File: src/rtl/cpu_pkg.sv
// Shared CPU definitions: T-state constants, sequencer state encoding and
// the default stage counts used by both the sequencer and control_block.
package cpu_pkg;

    localparam logic [2:0] STAGE_T0 = 3'd0;
    localparam logic [2:0] STAGE_T1 = 3'd1;
    localparam logic [2:0] STAGE_T2 = 3'd2;
    localparam logic [2:0] STAGE_T3 = 3'd3;
    localparam logic [2:0] STAGE_T4 = 3'd4;
    localparam logic [2:0] STAGE_T5 = 3'd5;
    localparam logic [2:0] STAGE_T6 = 3'd6;
    localparam logic [2:0] STAGE_T7 = 3'd7;

    localparam int DEFAULT_NUM_STAGES   = 6;
    localparam int DEFAULT_FETCH_STAGES = 2;

    typedef enum logic [1:0] {
        SEQ_RUN       = 2'd0,
        SEQ_STEP_WAIT = 2'd1,
        SEQ_HALTED    = 2'd2
    } seq_state_e;

    // One-hot decode of a stage index; bits at or above num_stages stay 0
    // so control_block never sees a select for a stage that cannot occur.
    function automatic logic [7:0] stage_onehot_mask(input logic [2:0] stage_idx,
                                                     input int num_stages);
        logic [7:0] oh;
        oh = 8'h00;
        for (int i = 0; i < 8; i++) begin
            if ((i < num_stages) && (stage_idx == i[2:0])) begin
                oh[i] = 1'b1;
            end
        end
        return oh;
    endfunction

endpackage

File: src/rtl/cpu_stage_sequencer_step_pulse_gen.sv
// Rising-edge detector for the front-panel single-step request. A level held
// high yields exactly one pulse; the history register clears on reset.
module step_pulse_gen (
    input  logic clk,
    input  logic rst,
    input  logic step_req_i,
    output logic step_pulse_o
);

    logic step_req_q;

    // Remember last cycle's request level so only a 0->1 change counts.
    always_ff @(posedge clk) begin
        if (rst) begin
            step_req_q <= 1'b0;
        end else begin
            step_req_q <= step_req_i;
        end
    end

    assign step_pulse_o = step_req_i & ~step_req_q;

endmodule

File: src/rtl/cpu_stage_sequencer.sv
// T-state sequencer for the 8-bit CPU. Produces the stage index consumed by
// control_block and gates when the datapath may act (free-run, single-step,
// early instruction end, halt).
// Optional build macro CPU_STAGE_SEQ_INSTR_COUNT_EN adds an 8-bit
// retired-instruction counter output (retired_count).
module cpu_stage_sequencer
    import cpu_pkg::*;
#(
    parameter int NUM_STAGES   = DEFAULT_NUM_STAGES,
    parameter int FETCH_STAGES = DEFAULT_FETCH_STAGES
) (
    input  logic       clk,
    input  logic       rst,
    input  logic       run_en,
    input  logic       step_req,
    input  logic       early_end,
    input  logic       halt_req,
    output logic [2:0] stage,
    output logic [7:0] stage_onehot,
    output logic       fetch_phase,
    output logic       instr_boundary,
    output logic       halted,
    output logic       stage_valid
`ifdef CPU_STAGE_SEQ_INSTR_COUNT_EN
    ,
    output logic [7:0] retired_count
`endif
);

    localparam logic [2:0] LAST_STAGE  = 3'(NUM_STAGES - 1);
    localparam logic [2:0] FETCH_LIMIT = 3'(FETCH_STAGES);

    seq_state_e state_q, state_d;
    logic [2:0] stage_q, stage_d;
    logic [7:0] onehot_q;
    logic       fetch_q;
    logic       boundary_q;
    logic       halted_q;
    logic       step_pulse;
    logic       valid_c;
    logic       wrap_d;
    logic [2:0] plus_one;

    step_pulse_gen u_step_pulse (
        .clk          (clk),
        .rst          (rst),
        .step_req_i   (step_req),
        .step_pulse_o (step_pulse)
    );

    // Decide whether this cycle's stage is live and compute the next stage
    // and mode; halt wins over early end, and a halting stage still advances.
    always_comb begin
        valid_c  = 1'b0;
        stage_d  = stage_q;
        state_d  = state_q;
        plus_one = (stage_q == LAST_STAGE) ? STAGE_T0 : (stage_q + 3'd1);

        if (!rst) begin
            case (state_q)
                SEQ_RUN:       valid_c = 1'b1;
                SEQ_STEP_WAIT: valid_c = step_pulse;
                default:       valid_c = 1'b0;
            endcase
        end

        if (valid_c) begin
            if (halt_req) begin
                stage_d = plus_one;
            end else if (early_end && (stage_q >= FETCH_LIMIT)) begin
                stage_d = STAGE_T0;
            end else begin
                stage_d = plus_one;
            end
        end

        if (valid_c && halt_req) begin
            state_d = SEQ_HALTED;
        end else begin
            case (state_q)
                SEQ_RUN:       if (!run_en) state_d = SEQ_STEP_WAIT;
                SEQ_STEP_WAIT: if (run_en)  state_d = SEQ_RUN;
                default:       state_d = state_q;
            endcase
        end

        wrap_d = valid_c && (stage_d == STAGE_T0);
    end

    // Sequencer FSM with all status outputs registered alongside the state.
    always_ff @(posedge clk) begin
        if (rst) begin
            state_q    <= SEQ_RUN;
            stage_q    <= STAGE_T0;
            onehot_q   <= 8'h01;
            fetch_q    <= 1'b1;
            boundary_q <= 1'b0;
            halted_q   <= 1'b0;
        end else begin
            state_q    <= state_d;
            stage_q    <= stage_d;
            onehot_q   <= stage_onehot_mask(stage_d, NUM_STAGES);
            fetch_q    <= (stage_d < FETCH_LIMIT) && (state_d != SEQ_HALTED);
            boundary_q <= wrap_d;
            halted_q   <= (state_d == SEQ_HALTED);
        end
    end

`ifdef CPU_STAGE_SEQ_INSTR_COUNT_EN
    logic [7:0] retired_q;

    // Count completed instructions; bumps on the same edge the boundary
    // pulse is raised, so it naturally holds once halted.
    always_ff @(posedge clk) begin
        if (rst) begin
            retired_q <= 8'd0;
        end else if (wrap_d) begin
            retired_q <= retired_q + 8'd1;
        end
    end

    assign retired_count = retired_q;
`else
    // No retirement counter in this build.
`endif

    assign stage          = stage_q;
    assign stage_onehot   = onehot_q;
    assign fetch_phase    = fetch_q;
    assign instr_boundary = boundary_q;
    assign halted         = halted_q;
    assign stage_valid    = valid_c;

endmodule

File: config.mk
export PLATFORM = ihp-sg13g2
export DESIGN_NAME = cpu_stage_sequencer
export DESIGN_NICKNAME = d
export VERILOG_FILES = /design/src/rtl/cpu_pkg.sv /design/src/rtl/cpu_stage_sequencer_step_pulse_gen.sv /design/src/rtl/cpu_stage_sequencer.sv
export SDC_FILE = /design/constraint.sdc
export NUM_CORES = 1
export LEC_CHECK = 0
export BUFFER_PORTS_ARGS = -buffer_cell sg13g2_buf_2
export CORE_AREA = 20 20 83 86
export DETAILED_ROUTE_END_ITERATION = 6
export DIE_AREA = 0 0 103 106
export GPL_ROUTABILITY_DRIVEN = 0
export HOLD_SLACK_MARGIN = 0.02
export PLACE_DENSITY = 0.59
export SYNTH_ARGS = -nofsm -noshare
export SYNTH_HDL_FRONTEND = slang
export SYNTH_SLANG_ARGS = --single-unit
File: constraint.sdc
create_clock -name clk -period 1.55 [get_ports clk]
set_input_delay 0 -clock clk [delete_from_list [all_inputs] [get_ports clk]]
set_output_delay 0 -clock clk [all_outputs]
set_load 0.01 [all_outputs]
File: ihp-sg13g2_excerpts/config.mk
# Excerpt of ihp-sg13g2/config.mk
# The design's config.mk overrides what is set with ?=.
export DONT_USE_CELLS += \
sg13g2_lgcp_1 \
sg13g2_sighold \
sg13g2_slgcp_1 \
sg13g2_dfrbp_2
export MIN_ROUTING_LAYER    ?= Metal2
export MAX_ROUTING_LAYER    ?= Metal5
File: ihp-sg13g2_excerpts/tech.lef
# Excerpt of ihp-sg13g2/lef/sg13g2_tech.lef
LAYER Metal1
  TYPE ROUTING ;
  DIRECTION HORIZONTAL ;
  PITCH 0.42 ;
  WIDTH 0.16 ;
END Metal1
LAYER Metal2
  TYPE ROUTING ;
  DIRECTION VERTICAL ;
  PITCH 0.48 ;
  WIDTH 0.20 ;
END Metal2
LAYER Metal3
  TYPE ROUTING ;
  DIRECTION HORIZONTAL ;
  PITCH 0.42 ;
  WIDTH 0.20 ;
END Metal3
LAYER Metal4
  TYPE ROUTING ;
  DIRECTION VERTICAL ;
  PITCH 0.48 ;
  WIDTH 0.20 ;
END Metal4
LAYER Metal5
  TYPE ROUTING ;
  DIRECTION HORIZONTAL ;
  PITCH 0.42 ;
  WIDTH 0.20 ;
END Metal5
# Excerpt of ihp-sg13g2/lef/sg13g2_stdcell.lef
SITE CoreSite
  CLASS CORE ;
  SIZE 0.48 BY 3.78 ;
END CoreSite
File: ihp-sg13g2_excerpts/setRC.tcl
# Excerpt of ihp-sg13g2/setRC.tcl
# kohm/um and pF/um, for estimates until the routed wires are extracted.
set_layer_rc -layer Metal2 -resistance 2.53519E-03 -capacitance 1.69121E-04
set_layer_rc -layer Metal3 -resistance 1.54329E-03 -capacitance 1.82832E-04
set_layer_rc -layer Metal4 -resistance 6.31424E-04 -capacitance 1.66454E-04
set_layer_rc -layer Metal5 -resistance 6.84051E-04 -capacitance 8.57431E-05
set_wire_rc -signal -resistance 2.07259E-03 -capacitance 1.73072E-04
set_wire_rc -clock -resistance 2.48603E-03 -capacitance 1.44812E-04
File: ihp-sg13g2_excerpts/cells.lib
/* An excerpt, not the whole library; the values are those that the flow read. It holds, for a
   selection of cell families, the type with the most instances after synthesis of run 1. It also
   covers part of the worst setup path after layout of run 1. Delay tables are given for some arcs
   of that path, cut to the rows and columns near its slews and loads. Other cells, attributes and
   tables are omitted. */
/* ihp-sg13g2/lib/sg13g2_stdcell_typ_1p20V_25C.lib */
library (sg13g2_stdcell_typ_1p20V_25C) {
  delay_model : table_lookup;
  capacitive_load_unit (1,pf);
  leakage_power_unit : "1pW";
  time_unit : "1ns";
  voltage_unit : "1V";
  nom_temperature : 25;
  nom_voltage : 1.2;
  operating_conditions (sg13g2_stdcell_typ_1p20V_25C) {
    process : 1;
    temperature : 25;
    voltage : 1.2;
  }
  lu_table_template (TIMING_DELAY_7x7ds1) {
    variable_1 : input_net_transition;
    variable_2 : total_output_net_capacitance;
  }
  cell (sg13g2_a21oi_1) {
    area : 9.072;
    cell_leakage_power : 114.477;
    pin (Y) {
      direction : "output";
      function : "!((A1*A2)+B1)";
      max_capacitance : 0.3;
      timing () {
        related_pin : "A1";
        timing_sense : negative_unate;
        timing_type : combinational;
        cell_rise (TIMING_DELAY_7x7ds1) {
          index_1 ("0.0186, 0.0966, 0.174, 0.3294");
          index_2 ("0.001, 0.0234");
          values ( \
            "0.0469102, 0.178703", \
            "0.0726478, 0.211162", \
            "0.0867366, 0.238452", \
            "0.104241, 0.286579" \
          );
        }
      }
    }
    pin (A1) {
      direction : "input";
      capacitance : 0.00301392;
    }
    pin (A2) {
      direction : "input";
      capacitance : 0.00304949;
    }
    pin (B1) {
      direction : "input";
      capacitance : 0.00287829;
    }
  }
  cell (sg13g2_buf_1) {
    area : 7.2576;
    pin (X) {
      direction : "output";
      function : "A";
      max_capacitance : 0.3;
      timing () {
        related_pin : "A";
        timing_sense : positive_unate;
        timing_type : combinational;
        cell_rise (TIMING_DELAY_7x7ds1) {
          index_1 ("0.0186, 0.0966");
          index_2 ("0.001, 0.0234, 0.039");
          values ( \
            "0.0497009, 0.115315, 0.158891", \
            "0.0829743, 0.149228, 0.192875" \
          );
        }
      }
    }
    pin (A) {
      direction : "input";
      capacitance : 0.00226339;
    }
  }
  cell (sg13g2_dfrbpq_1) {
    area : 48.9888;
    cell_leakage_power : 510.516;
    pin (Q) {
      direction : "output";
      function : "IQ";
      max_capacitance : 0.3;
    }
    pin (CLK) {
      direction : "input";
      capacitance : 0.00276968;
    }
    pin (D) {
      direction : "input";
      capacitance : 0.00141962;
    }
    pin (RESET_B) {
      direction : "input";
      capacitance : 0.00508666;
    }
    ff (IQ,IQN) {
      clear : "RESET_B'";
      clocked_on : "CLK";
      next_state : "D";
    }
  }
  cell (sg13g2_dlygate4sd3_1) {
    area : 16.3296;
    pin (X) {
      direction : "output";
      function : "A";
      max_capacitance : 0.3;
      timing () {
        related_pin : "A";
        timing_sense : positive_unate;
        timing_type : combinational;
        cell_rise (TIMING_DELAY_7x7ds1) {
          index_1 ("0.0186, 0.0966, 0.174");
          index_2 ("0.001, 0.0234, 0.039");
          values ( \
            "0.345051, 0.422955, 0.467798", \
            "0.385669, 0.463611, 0.508373", \
            "0.415674, 0.493533, 0.53849" \
          );
        }
      }
    }
    pin (A) {
      direction : "input";
      capacitance : 0.00150175;
    }
  }
  cell (sg13g2_inv_8) {
    area : 18.144;
    pin (Y) {
      direction : "output";
      function : "!(A)";
      max_capacitance : 2.4;
      timing () {
        related_pin : "A";
        timing_sense : negative_unate;
        timing_type : combinational;
        cell_rise (TIMING_DELAY_7x7ds1) {
          index_1 ("0.0966, 0.174, 0.3294");
          index_2 ("0.001, 0.1872, 0.312");
          values ( \
            "0.0300496, 0.127015, 0.172225", \
            "0.0366033, 0.160663, 0.211124", \
            "0.0441293, 0.212411, 0.276005" \
          );
        }
      }
    }
    pin (A) {
      direction : "input";
      capacitance : 0.0224507;
    }
  }
  cell (sg13g2_nand2b_1) {
    area : 9.072;
    pin (Y) {
      direction : "output";
      function : "!(!A_N*B)";
      max_capacitance : 0.3;
      timing () {
        related_pin : "B";
        timing_sense : negative_unate;
        timing_type : combinational;
        cell_fall (TIMING_DELAY_7x7ds1) {
          index_1 ("0.0186, 0.0966, 0.174");
          index_2 ("0.001, 0.0234");
          values ( \
            "0.0378554, 0.132506", \
            "0.0611691, 0.167966", \
            "0.0754259, 0.198831" \
          );
        }
      }
    }
    pin (A_N) {
      direction : "input";
      capacitance : 0.00224218;
    }
    pin (B) {
      direction : "input";
      capacitance : 0.00302537;
    }
  }
  cell (sg13g2_nand3b_1) {
    area : 12.7008;
    cell_leakage_power : 134.524;
    pin (Y) {
      direction : "output";
      function : "!(!A_N*B*C)";
      max_capacitance : 0.3;
    }
    pin (A_N) {
      direction : "input";
      capacitance : 0.00222256;
    }
    pin (B) {
      direction : "input";
      capacitance : 0.00297309;
    }
    pin (C) {
      direction : "input";
      capacitance : 0.00298984;
    }
  }
  cell (sg13g2_nor2b_1) {
    area : 9.072;
    cell_leakage_power : 130.258;
    pin (Y) {
      direction : "output";
      function : "!(A+!B_N)";
      max_capacitance : 0.3;
    }
    pin (A) {
      direction : "input";
      capacitance : 0.00292348;
    }
    pin (B_N) {
      direction : "input";
      capacitance : 0.00226593;
    }
  }
}
The excerpt's cells in the synthesized netlist of run 1
{"lib_cell": "dfrbpq_1", "n": 15, "total_area_um2": 734.8}
{"lib_cell": "a21oi_1", "n": 9, "total_area_um2": 81.6}
{"lib_cell": "nand3b_1", "n": 5, "total_area_um2": 63.5}
{"lib_cell": "nor2b_1", "n": 4, "total_area_um2": 36.3}
{"lib_cell": "buf_1", "n": 3, "total_area_um2": 21.8}
{"lib_cell": "nand2b_1", "n": 2, "total_area_um2": 18.1}
{"lib_cell": "inv_8", "n": 1, "total_area_um2": 18.1}
{"lib_cell": "types not in the excerpt (18)", "n": 36, "total_area_um2": 371.9}
{"lib_cell": "total", "n": 75, "total_area_um2": 1346.2}

Worst setup path after layout of run 1, arc by arc
Loads are pin plus wire capacitance. Wire resistance can move a delay away from a plain table lookup.
{"block": "layout_path_start", "path_type": "input-to-reg", "input_arrival_ns": 0.0000}
{"lib_cell": "dlygate4sd3_1", "arc": "A to X", "edge_in_out": "rise to rise", "wire_delay_in_ns": 0.0000, "input_slew_ns": 0.0000, "fanout": 1, "output_load_pF": 0.0034, "arc_delay_ns": 0.3438, "out_arrival_ns": 0.3438}
{"lib_cell": "buf_2", "arc": "A to X", "edge_in_out": "rise to rise", "wire_delay_in_ns": 0.0000, "input_slew_ns": 0.0361, "fanout": 2, "output_load_pF": 0.0072, "arc_delay_ns": 0.0739, "out_arrival_ns": 0.4178}
{"lib_cell": "nand2b_1", "arc": "B to Y", "edge_in_out": "rise to fall", "wire_delay_in_ns": 0.0001, "input_slew_ns": 0.0269, "fanout": 2, "output_load_pF": 0.0087, "arc_delay_ns": 0.0733, "out_arrival_ns": 0.4912}
{"lib_cell": "a21o_1", "arc": "A2 to X", "edge_in_out": "fall to fall", "wire_delay_in_ns": 0.0001, "input_slew_ns": 0.0624, "fanout": 8, "output_load_pF": 0.0515, "arc_delay_ns": 0.2468, "out_arrival_ns": 0.7380}
{"lib_cell": "inv_8", "arc": "A to Y", "edge_in_out": "fall to rise", "wire_delay_in_ns": 0.0007, "input_slew_ns": 0.1675, "fanout": 4, "output_load_pF": 0.0157, "arc_delay_ns": 0.0456, "out_arrival_ns": 0.7844}
{"lib_cell": "buf_1", "arc": "A to X", "edge_in_out": "rise to rise", "wire_delay_in_ns": 0.0000, "input_slew_ns": 0.0385, "fanout": 7, "output_load_pF": 0.0301, "arc_delay_ns": 0.1425, "out_arrival_ns": 0.9269}
{"lib_cell": "nand4_1", "arc": "B to Y", "edge_in_out": "rise to fall", "wire_delay_in_ns": 0.0003, "input_slew_ns": 0.1284, "fanout": 2, "output_load_pF": 0.0087, "arc_delay_ns": 0.1693, "out_arrival_ns": 1.0964}
{"lib_cell": "a21oi_1", "arc": "A1 to Y", "edge_in_out": "fall to rise", "wire_delay_in_ns": 0.0001, "input_slew_ns": 0.1380, "fanout": 1, "output_load_pF": 0.0040, "arc_delay_ns": 0.0998, "out_arrival_ns": 1.1963}
{"block": "layout_capture", "arrival_ns": 1.1963, "required_time_ns": 1.6071, "setup_slack_ns": 0.4108}

==> results.toml, run 1 <==
[setup_path]
crit_required_ns = 1.61
cp_top_family = "buffers and inverters"
reg2reg_from = "state_q[1]"
cp_max_fo = 8
path_cells = "dlygate4sd3_1 > buf_2 > nand2b_1 > a21o_1 > inv_8 > buf_1 > nand4_1 > a21oi_1"
critPathLaunchType = "primary input"
arrival_ns = 1.20
path_depth = 8
cp_num_buf_inv = 4
cpPeakStageDelay_ns = 0.34
worstSetupEndpointType = "flop"
r2r_cells = 6
reg2reg_to = "stage_onehot[4]"
critPathKind = "in2reg"
cp_slowest_cell = "dlygate4sd3_1"
rrSetupSlack_ns = 0.42

[clock_tree]
clock_latency_ns = 0.18
cts_root_buf = "buf_2"
ctsResizeCount = 0
cts_tree = "done"
cts-buffers-inserted = 5
clk_pin_slew_ns = 0.05
postCtsSetupBuffers = 0
h-tree-depth = 2
clockBufferDepth = 2
postCtsHoldBufs = 5
cts_sinks = 15

[drt]
ant_nets = 0
dr.pass1.iters = 3
drtIter0Drc = 47
drt-vias-per-instance = 5.12
via_count = 609
drt-total-wl_mm = 2.25
drc = 0
post_drt_wl_per_cell_um = 18.9

[global_routing]
grt-ovfl-total = 0
grt_max_degree = 9
track_usage_pct = 3.29
grt_pass1_vias = 610
antenna_found_initial = 0
grt_pass1_wl_mm = 3.60

[sta]
hold_violations = 0
rsz0062_at_grt = "false"
finalSetupTns_ns = 0
slew_headroom_pct = 91.1
fin_crit_sh_pct = 73.5
finalSetupViolCount = 0
maxSlewViolCount = 0
fin_worst_skew_ns = 0.00446
worst_pin_slew_ns = 0.223
max_clock_freq_mhz = 878
drv_fanout = 0
fin_ws_ns = 0.411
hold-worst-slack_ns = 0.0709
period_needed_ns = 1.14

[logic_synthesis]
syn_inst = 75
synth_compound_area_share_pct = 14.0
yosysSeqAreaShare_pct = 54.6
synth_comb_area_leader = "simple AND/OR/NAND/NOR gates"
ys_warn_count = 1
synth-seq-cells = 15
ys.flop_type = "dfrbpq_1"
synth.area.mux_share_pct = 0
syn-cell-area_mm2 = 0.00135
synthSimpleGateAreaFrac_pct = 21.6
synth_xor_area_share_pct = 1.08
synth_cell_types = 25
synth.avg_cell_area_um2 = 18.0

[place]
port_buffers = 18
dp_hpwl_mm = 1.78
place_ws_ns = 0.446
placed_cells = 108

[finish]
finalNetCount = 126
areaGrowthSynthToFinish_pct = 27.6
fillCellCount = 247
multi_input_area_um2 = 494
drive_gt1_share_pct = 20.2
stdcell_count = 119
seq_area_um2 = 735
antenna_cells = 0

[floorplan]
io_pins = 21
initial_utilization_pct = 35.7
num_rows = 16
dieArea_mm2 = 0.0109
die_h_um = 106
taps = 0
fp.dieW_um = 103
coreArea_mm2 = 0.00377

[power_and_ir_drop]
design_power_total_uw = 794
power.density_mw_per_mm2 = 462
ir_drop_uv = 1590
power_leakage_uw = 0.132

[status]
outcome = "finished clean"

[hold_path]
hold_class = "in2reg"
hold_depth = 2
min_to = "fetch_phase"
worstHoldStart = "rst"

[flow_run]
cap_violations = 0
-- cell usage in the layout (no fill, tap or decap) --
cell           netlist  routed
a22oi_1              1       1
inv_8                1       1
tielo                1       2
or2_1                4       4
nor4_1               1       1
nand3b_1             5       5
nand2b_1             2       2
nand3_1              1       1
nor2_1               4       4
and3_1               1       1
nand2_1              4       4
o21ai_1              3       3
xnor2_1              1       1
dlygate4sd3_1        0       5
buf_1                3       5
inv_1                3       4
a21o_1               2       2
tiehi                1      15
nor3_1               1       1
or3_1                2       2
a221oi_1             3       3
nand4_1              1       1
buf_2                0      23
a21oi_1              9       9
dfrbpq_1            15      15
nor2b_1              4       4
-- per-stage QoR --
stage / area (um2) / util, %
2_1_floorplan: 1460 / -
3_3_place_gp: 1590 / 42.0
3_5_place_dp: 1590 / 42.0
4_1_cts: 1720 / 45.5
5_1_grt: 1720 / 45.5
6_report: 1720 / 45.5
-- state kept, by name, summed over array words and instances (netlist names) --
signal	flops
fetch_phase	1
stage_onehot	6
stage	3
state_q	2
halted	1
instr_boundary	1
u_step_pulse.step_req_q	1
-- where the power goes --
| group | internal, uW | switching [uW] |
|---|---|---|
| registers | 545 | 7.35 |
| clock network | 65.5 | 82.7 |
| logic | 45.2 | 48.5 |
| total | 656 | 139 |
-- logic make-up after synthesis --
kind of cell	Yosys count
DFF	15
other	2
AOI/OAI and AO/OA	18
buffers and inverters	9
and+or+nand+nor	30
xor gates and xnor gates	1
-- routing by layer --
layer   track usage, %  wire length, um  vias up
Metal1               -                -      341
Metal2            9.38             1270      264
Metal3            4.54              946        4
Metal4               0               33        0
Metal5               0                0        -
-- final cells by class --
| type | count | share of cell area [%] |
|---|---|---|
| multi-input cells | 49 | 28.7 |
| tie cells | 17 | 7.18 |
| repair buffers | 28 | 16.4 |
| flip-flops and latches | 15 | 42.8 |
| clock inverters | 1 | 0.317 |
| clock buffers | 5 | 2.64 |
| inverters | 4 | 2.01 |
-- worst max path at each step --
| stage | from | to | slack [ns] |
|---|---|---|---|
| 2_1_floorplan | state_q[1] | fetch_phase | 0.70 |
| 3_3_place_gp | state_q[1] | stage_onehot[4] | 0.47 |
| 3_5_place_dp | state_q[1] | stage_onehot[4] | 0.45 |
| 4_1_cts | step_req | stage_onehot[4] | 0.43 |
| 5_1_grt | state_q[1] | stage_onehot[3] | 0.33 |
| 6_report | step_req | stage_onehot[4] | 0.41 |
-- cell usage after synthesis, types with 3 or more instances --
library cell / instances / area [um2]
or2_1: 4 / 36.3
nor2b_1: 4 / 36.3
nor2_1: 4 / 29.0
buf_1: 3 / 21.8
nand2_1: 4 / 29.0
o21ai_1: 3 / 27.2
inv_1: 3 / 16.3
dfrbpq_1: 15 / 735
a21oi_1: 9 / 81.6
nand3b_1: 5 / 63.5
a221oi_1: 3 / 43.5
Power figures use the tool's default switching activity.
==> run 2, diff against run 1 <==
==> constraint.sdc (replaced) <==
create_clock -name clk -period 1.2 [get_ports clk]
set_input_delay 0 -clock clk [delete_from_list [all_inputs] [get_ports clk]]
set_output_delay 0 -clock clk [all_outputs]
set_load 0.01 [all_outputs]
==> results.toml, run 2 (synthesis gave the netlist of run 1 again) <==
[status]
outcome = "finished clean"

[drt]
post_drt_wl_per_cell_um = 18.1
drtIter0Drc = 27
dr.pass1.iters = 4
ant_nets = 0
via_count = 606
drt-vias-per-instance = 4.93
drc = 0
drt-total-wl_mm = 2.23

[place]
placed_cells = 110
dp_hpwl_mm = 1.78
port_buffers = 18

[finish]
largest_reg_flops = 6
stdcell_count = 123
drive_gt1_share_pct = 19.5
layout_commonest_cell = "buf_2"
finalNetCount = 130
antenna_cells = 0
final_cell_mix = "buf_2 (23), dfrbpq_1 (15), tiehi (15)"
areaGrowthSynthToFinish_pct = 29.8

[setup_path]
reg2reg_from = "u_step_pulse.step_req_q"
worstSetupEndpointType = "flop"
cp_max_fo = 3
critPathKind = "in2reg"
critPathLaunchType = "primary input"
reg2reg_to = "state_q[0]"
rrSetupSlack_ns = 0.16
arrival_ns = 1.15
critPathLaunch = "step_req"
r2r_cells = 4
crit_required_ns = 1.27

[clock_tree]
clockBufferDepth = 2
cts-buffers-inserted = 5
clk_pin_slew_ns = 0.05
ctsResizeCount = 0
cts_tree = "done"
cts_sinks = 15
cts_root_buf = "buf_2"
h-tree-depth = 2
clock_latency_ns = 0.18

[hold_path]
hold_class = "in2reg"
hold_depth = 2
min_to = "stage_onehot[0]"
worstHoldStart = "rst"

[global_routing]
grt_max_degree = 9
grt_pass1_wl_mm = 3.77
grt-ovfl-total = 0
grt_pass1_vias = 645
track_usage_pct = 3.35
antenna_found_initial = 0

[floorplan]
dieArea_mm2 = 0.0109
io_pins = 21
num_rows = 16
coreArea_mm2 = 0.00377
die_h_um = 106
initial_utilization_pct = 35.7
taps = 0
fp.dieW_um = 103

[power_and_ir_drop]
ir_drop_uv = 2000
power.density_mw_per_mm2 = 591
power_leakage_uw = 0.135

[sta]
worst_pin_slew_ns = 0.218
maxSlewViolCount = 0
period_needed_ns = 1.09
max_clock_freq_mhz = 921
drv_fanout = 0
slew_headroom_pct = 91.3
rsz0062_at_grt = "false"
finalSetupViolCount = 0
fin_worst_skew_ns = 0.00641
fin_crit_sh_pct = 90.4
hold_violations = 0
finalSetupTns_ns = 0

[flow_run]
cap_violations = 0
[run 2: changes by cell type in the layout (fill, tap and decap cells not counted), sizes merged]
cell and change:
buf +4
[run 2: power breakdown]
| part | total, uW | internal [uW] | switching [uW] |
|---|---|---|---|
| clock network | 194 | 84.7 | 109 |
| logic | 127 | 61.6 | 65.3 |
| registers | 711 | 703 | 7.70 |
| total | 1030 | 850 | 182 |
[run 2: per-layer routing]
| layer | GRT usage (%) | wire length (um) |
|---|---|---|
| Metal3 | 4.74 | 898 |
| Metal4 | 0 | 60 |
| Metal5 | 0 | 0 |
| Metal2 | 9.38 | 1270 |
[run 2: metrics by stage]
stage / cell area (um2) / setup WS, ns / util [%] / power [uW] / hold WS [ns]
after global routing: 1750 / 0.0558 / 46.3 / 1080 / 0.0778
after floorplan: 1460 / 0.350 / - / 805 / 0.0901
final: 1750 / 0.115 / 46.3 / 1030 / 0.0801
after CTS: 1730 / 0.0913 / 45.9 / 1040 / 0.0765
after global placement: 1600 / 0.232 / 42.4 / 835 / 0.150
after detailed placement: 1600 / 0.199 / 42.4 / 835 / 0.158
[run 2: worst max-delay path by stage]
stage	endpoint	slack (ns)	depth (start not counted)
2_1_floorplan	fetch_phase	0.35	6
3_3_place_gp	stage_onehot[2]	0.23	6
3_5_place_dp	stage_onehot[2]	0.20	6
4_1_cts	state_q[0]	0.09	6
5_1_grt	stage_onehot[1]	0.06	6
6_report	state_q[0]	0.11	6
[run 2: final cells by class]
| type | instances | area (um2) |
|---|---|---|
| fill | 227 | 2030 |
| sequential | 15 | 735 |
| multi-input combinational | 49 | 494 |
| timing repair buffer | 32 | 310 |
| tie | 17 | 123 |
| clock buffer | 5 | 45.4 |
| inverter | 4 | 34.5 |
| clock inverter | 1 | 5.44 |
[run 2: what timing repair did]
item	CTS	global route
hold buffers	5	0
endpoints found under the hold margin	3	0
endpoints found under the setup margin	0	1
setup buffers	0	2
[run 2: critical path, cell delays in order]
cell           delay (ns)
dlygate4sd3_1        0.34
buf_2                0.07
nand2b_1             0.08
o21ai_1              0.15
a221oi_1             0.10
dlygate4sd3_1        0.40
==> run 3, diff against run 2 <==
--- a/config.mk
+++ b/config.mk
@@ -7,6 +7,7 @@
 export LEC_CHECK = 0
 export BUFFER_PORTS_ARGS = -buffer_cell sg13g2_buf_2
 export CORE_AREA = 20 20 83 86
+export CTS_BUF_LIST = sg13g2_buf_8
 export DETAILED_ROUTE_END_ITERATION = 6
 export DIE_AREA = 0 0 103 106
 export GPL_ROUTABILITY_DRIVEN = 0
==> results.toml, run 3 (synthesis gave the netlist of run 1 again) <==
[floorplan]
dieArea_mm2 = 0.0109
io_pins = 21
taps = 0
fp.dieW_um = 103
num_rows = 16
initial_utilization_pct = 35.7
die_h_um = 106
coreArea_mm2 = 0.00377

[setup_path]
crit_required_ns = 1.19
critPathLaunchType = "primary input"
critPathKind = "in2reg"
worstSetupEndpointType = "flop"
path_cells = "dlygate4sd3_1 > buf_2 > nand2b_1 > a21o_2 > inv_8 > buf_1 > xnor2_1 > nor4_1"
arrival_ns = 1.03
cp_slowest_cell = "dlygate4sd3_1"
cpPeakStageDelay_ns = 0.35
cp_max_fo = 8

[power_and_ir_drop]
p_clk_share_pct = 35.0
p_sw_uw = 212
combPwrFrac_pct = 9.2
ir_drop_uv = 3310
switching_share_pct = 16.5
power_leakage_uw = 0.135
seqPwrFrac_pct = 55.8
p_int_uw = 1070
power.density_mw_per_mm2 = 730

[clock_tree]
cts_root_buf = "buf_8"
clk_pin_slew_ns = 0.02
clock_latency_ns = 0.14
postCtsSetupBuffers = 0
h-tree-depth = 2
clockBufferDepth = 2
cts_tree = "done"
cts-buffers-inserted = 5
cts_sinks = 15

[global_routing]
track_usage_pct = 3.33
grt-ovfl-total = 0
antenna_found_initial = 0
grt_pass1_vias = 634
grt_max_degree = 9
grt_pass1_wl_mm = 3.66

[drt]
drc = 0
ant_nets = 0
via_count = 579
dr.pass1.iters = 4
drt-total-wl_mm = 2.20
drtIter0Drc = 44
post_drt_wl_per_cell_um = 18.6
drt-vias-per-instance = 4.91

[hold_path]
hold_class = "in2reg"

[status]
outcome = "finished clean"

[sta]
maxSlewViolCount = 0
hold-worst-slack_ns = 0.0378
slew_headroom_pct = 92.1
fin_worst_skew_ns = 0.00179
hold_violations = 0
worst_pin_slew_ns = 0.197
fin_crit_sh_pct = 86.4
period_needed_ns = 1.04
finalSetupViolCount = 0
rsz0062_at_grt = "false"
drv_fanout = 0
max_clock_freq_mhz = 964
finalSetupTns_ns = 0

[finish]
finalNetCount = 125
utilization_pct = 46.6
final_cell_mix = "buf_2 (18), dfrbpq_1 (15), tiehi (15)"
multi_input_area_um2 = 495
fillCellCount = 226
drive_gt1_share_pct = 21.2
antenna_cells = 0
largest_reg_flops = 6
layout_commonest_cell = "buf_2"
areaGrowthSynthToFinish_pct = 30.6
seq_area_um2 = 735

[flow_run]
cap_violations = 0

[place]
dp_hpwl_mm = 1.78
port_buffers = 18
[run 3: through the flow]
| stage | power, uW | area (um2) | setup WS (ns) | std cells |
|---|---|---|---|---|
| global route | 1340 | 1760 | 0.0510 | 118 |
| finish | 1280 | 1760 | 0.163 | 118 |
| detailed placement | 835 | 1600 | 0.199 | 110 |
| CTS | 1300 | 1760 | 0.0953 | 118 |
| global placement | 835 | 1600 | 0.232 | 110 |
| floorplan | 805 | 1460 | 0.350 | 90 |
[run 3: worst max-delay path, delay by kind of cell]
family                    cells  cell delay [ns]
xor gates and xnor gates      1             0.07
AOI/OAI and AO/OA             1             0.23
buffers and inverters         4             0.56
and+or+nand+nor               2             0.18
[run 3: path summary, 6_finish.rpt]
| kind | start | to | slack [ns] | cells after the start |
|---|---|---|---|---|
| min reg2reg | stage[2] | stage_onehot[1] | 0.31 | 1 |
| max | step_req | stage_onehot[1] | 0.16 | 8 |
| max reg2reg | state_q[1] | stage_onehot[1] | 0.23 | 6 |
| min | rst | u_step_pulse.step_req_q | 0.04 | 2 |
[run 3: metal layers]
metal,wire (um),GRT usage [%],vias to the layer above
Metal1,-,-,338
Metal2,1260,9.38,237
Metal3,908,4.67,4
Metal4,29,0,0
Metal5,0,0,-
[run 3: cell type report]
cell class	count	area share, %
Sequential cell	15	41.8
Multi-Input combinational cell	49	28.2
Timing Repair Buffer	27	14.0
Tie cell	17	7.02
Clock buffer	5	6.71
Inverter	4	1.96
Clock inverter	1	0.310
[run 3: power by group through the flow]
stage / clock (uW) / combinational [uW] / sequential, uW
after floorplan: 0 / 78.7 / 727
after global placement: 0 / 114 / 720
after detailed placement: 0 / 115 / 721
after CTS: 462 / 119 / 716
after global routing: 484 / 135 / 718
final: 449 / 119 / 715
[run 3: what timing repair did]
action	CTS	global route
endpoints found under the hold margin	2	0
hold buffers	2	0
endpoints found under the setup margin	0	1
resized for setup	0	1
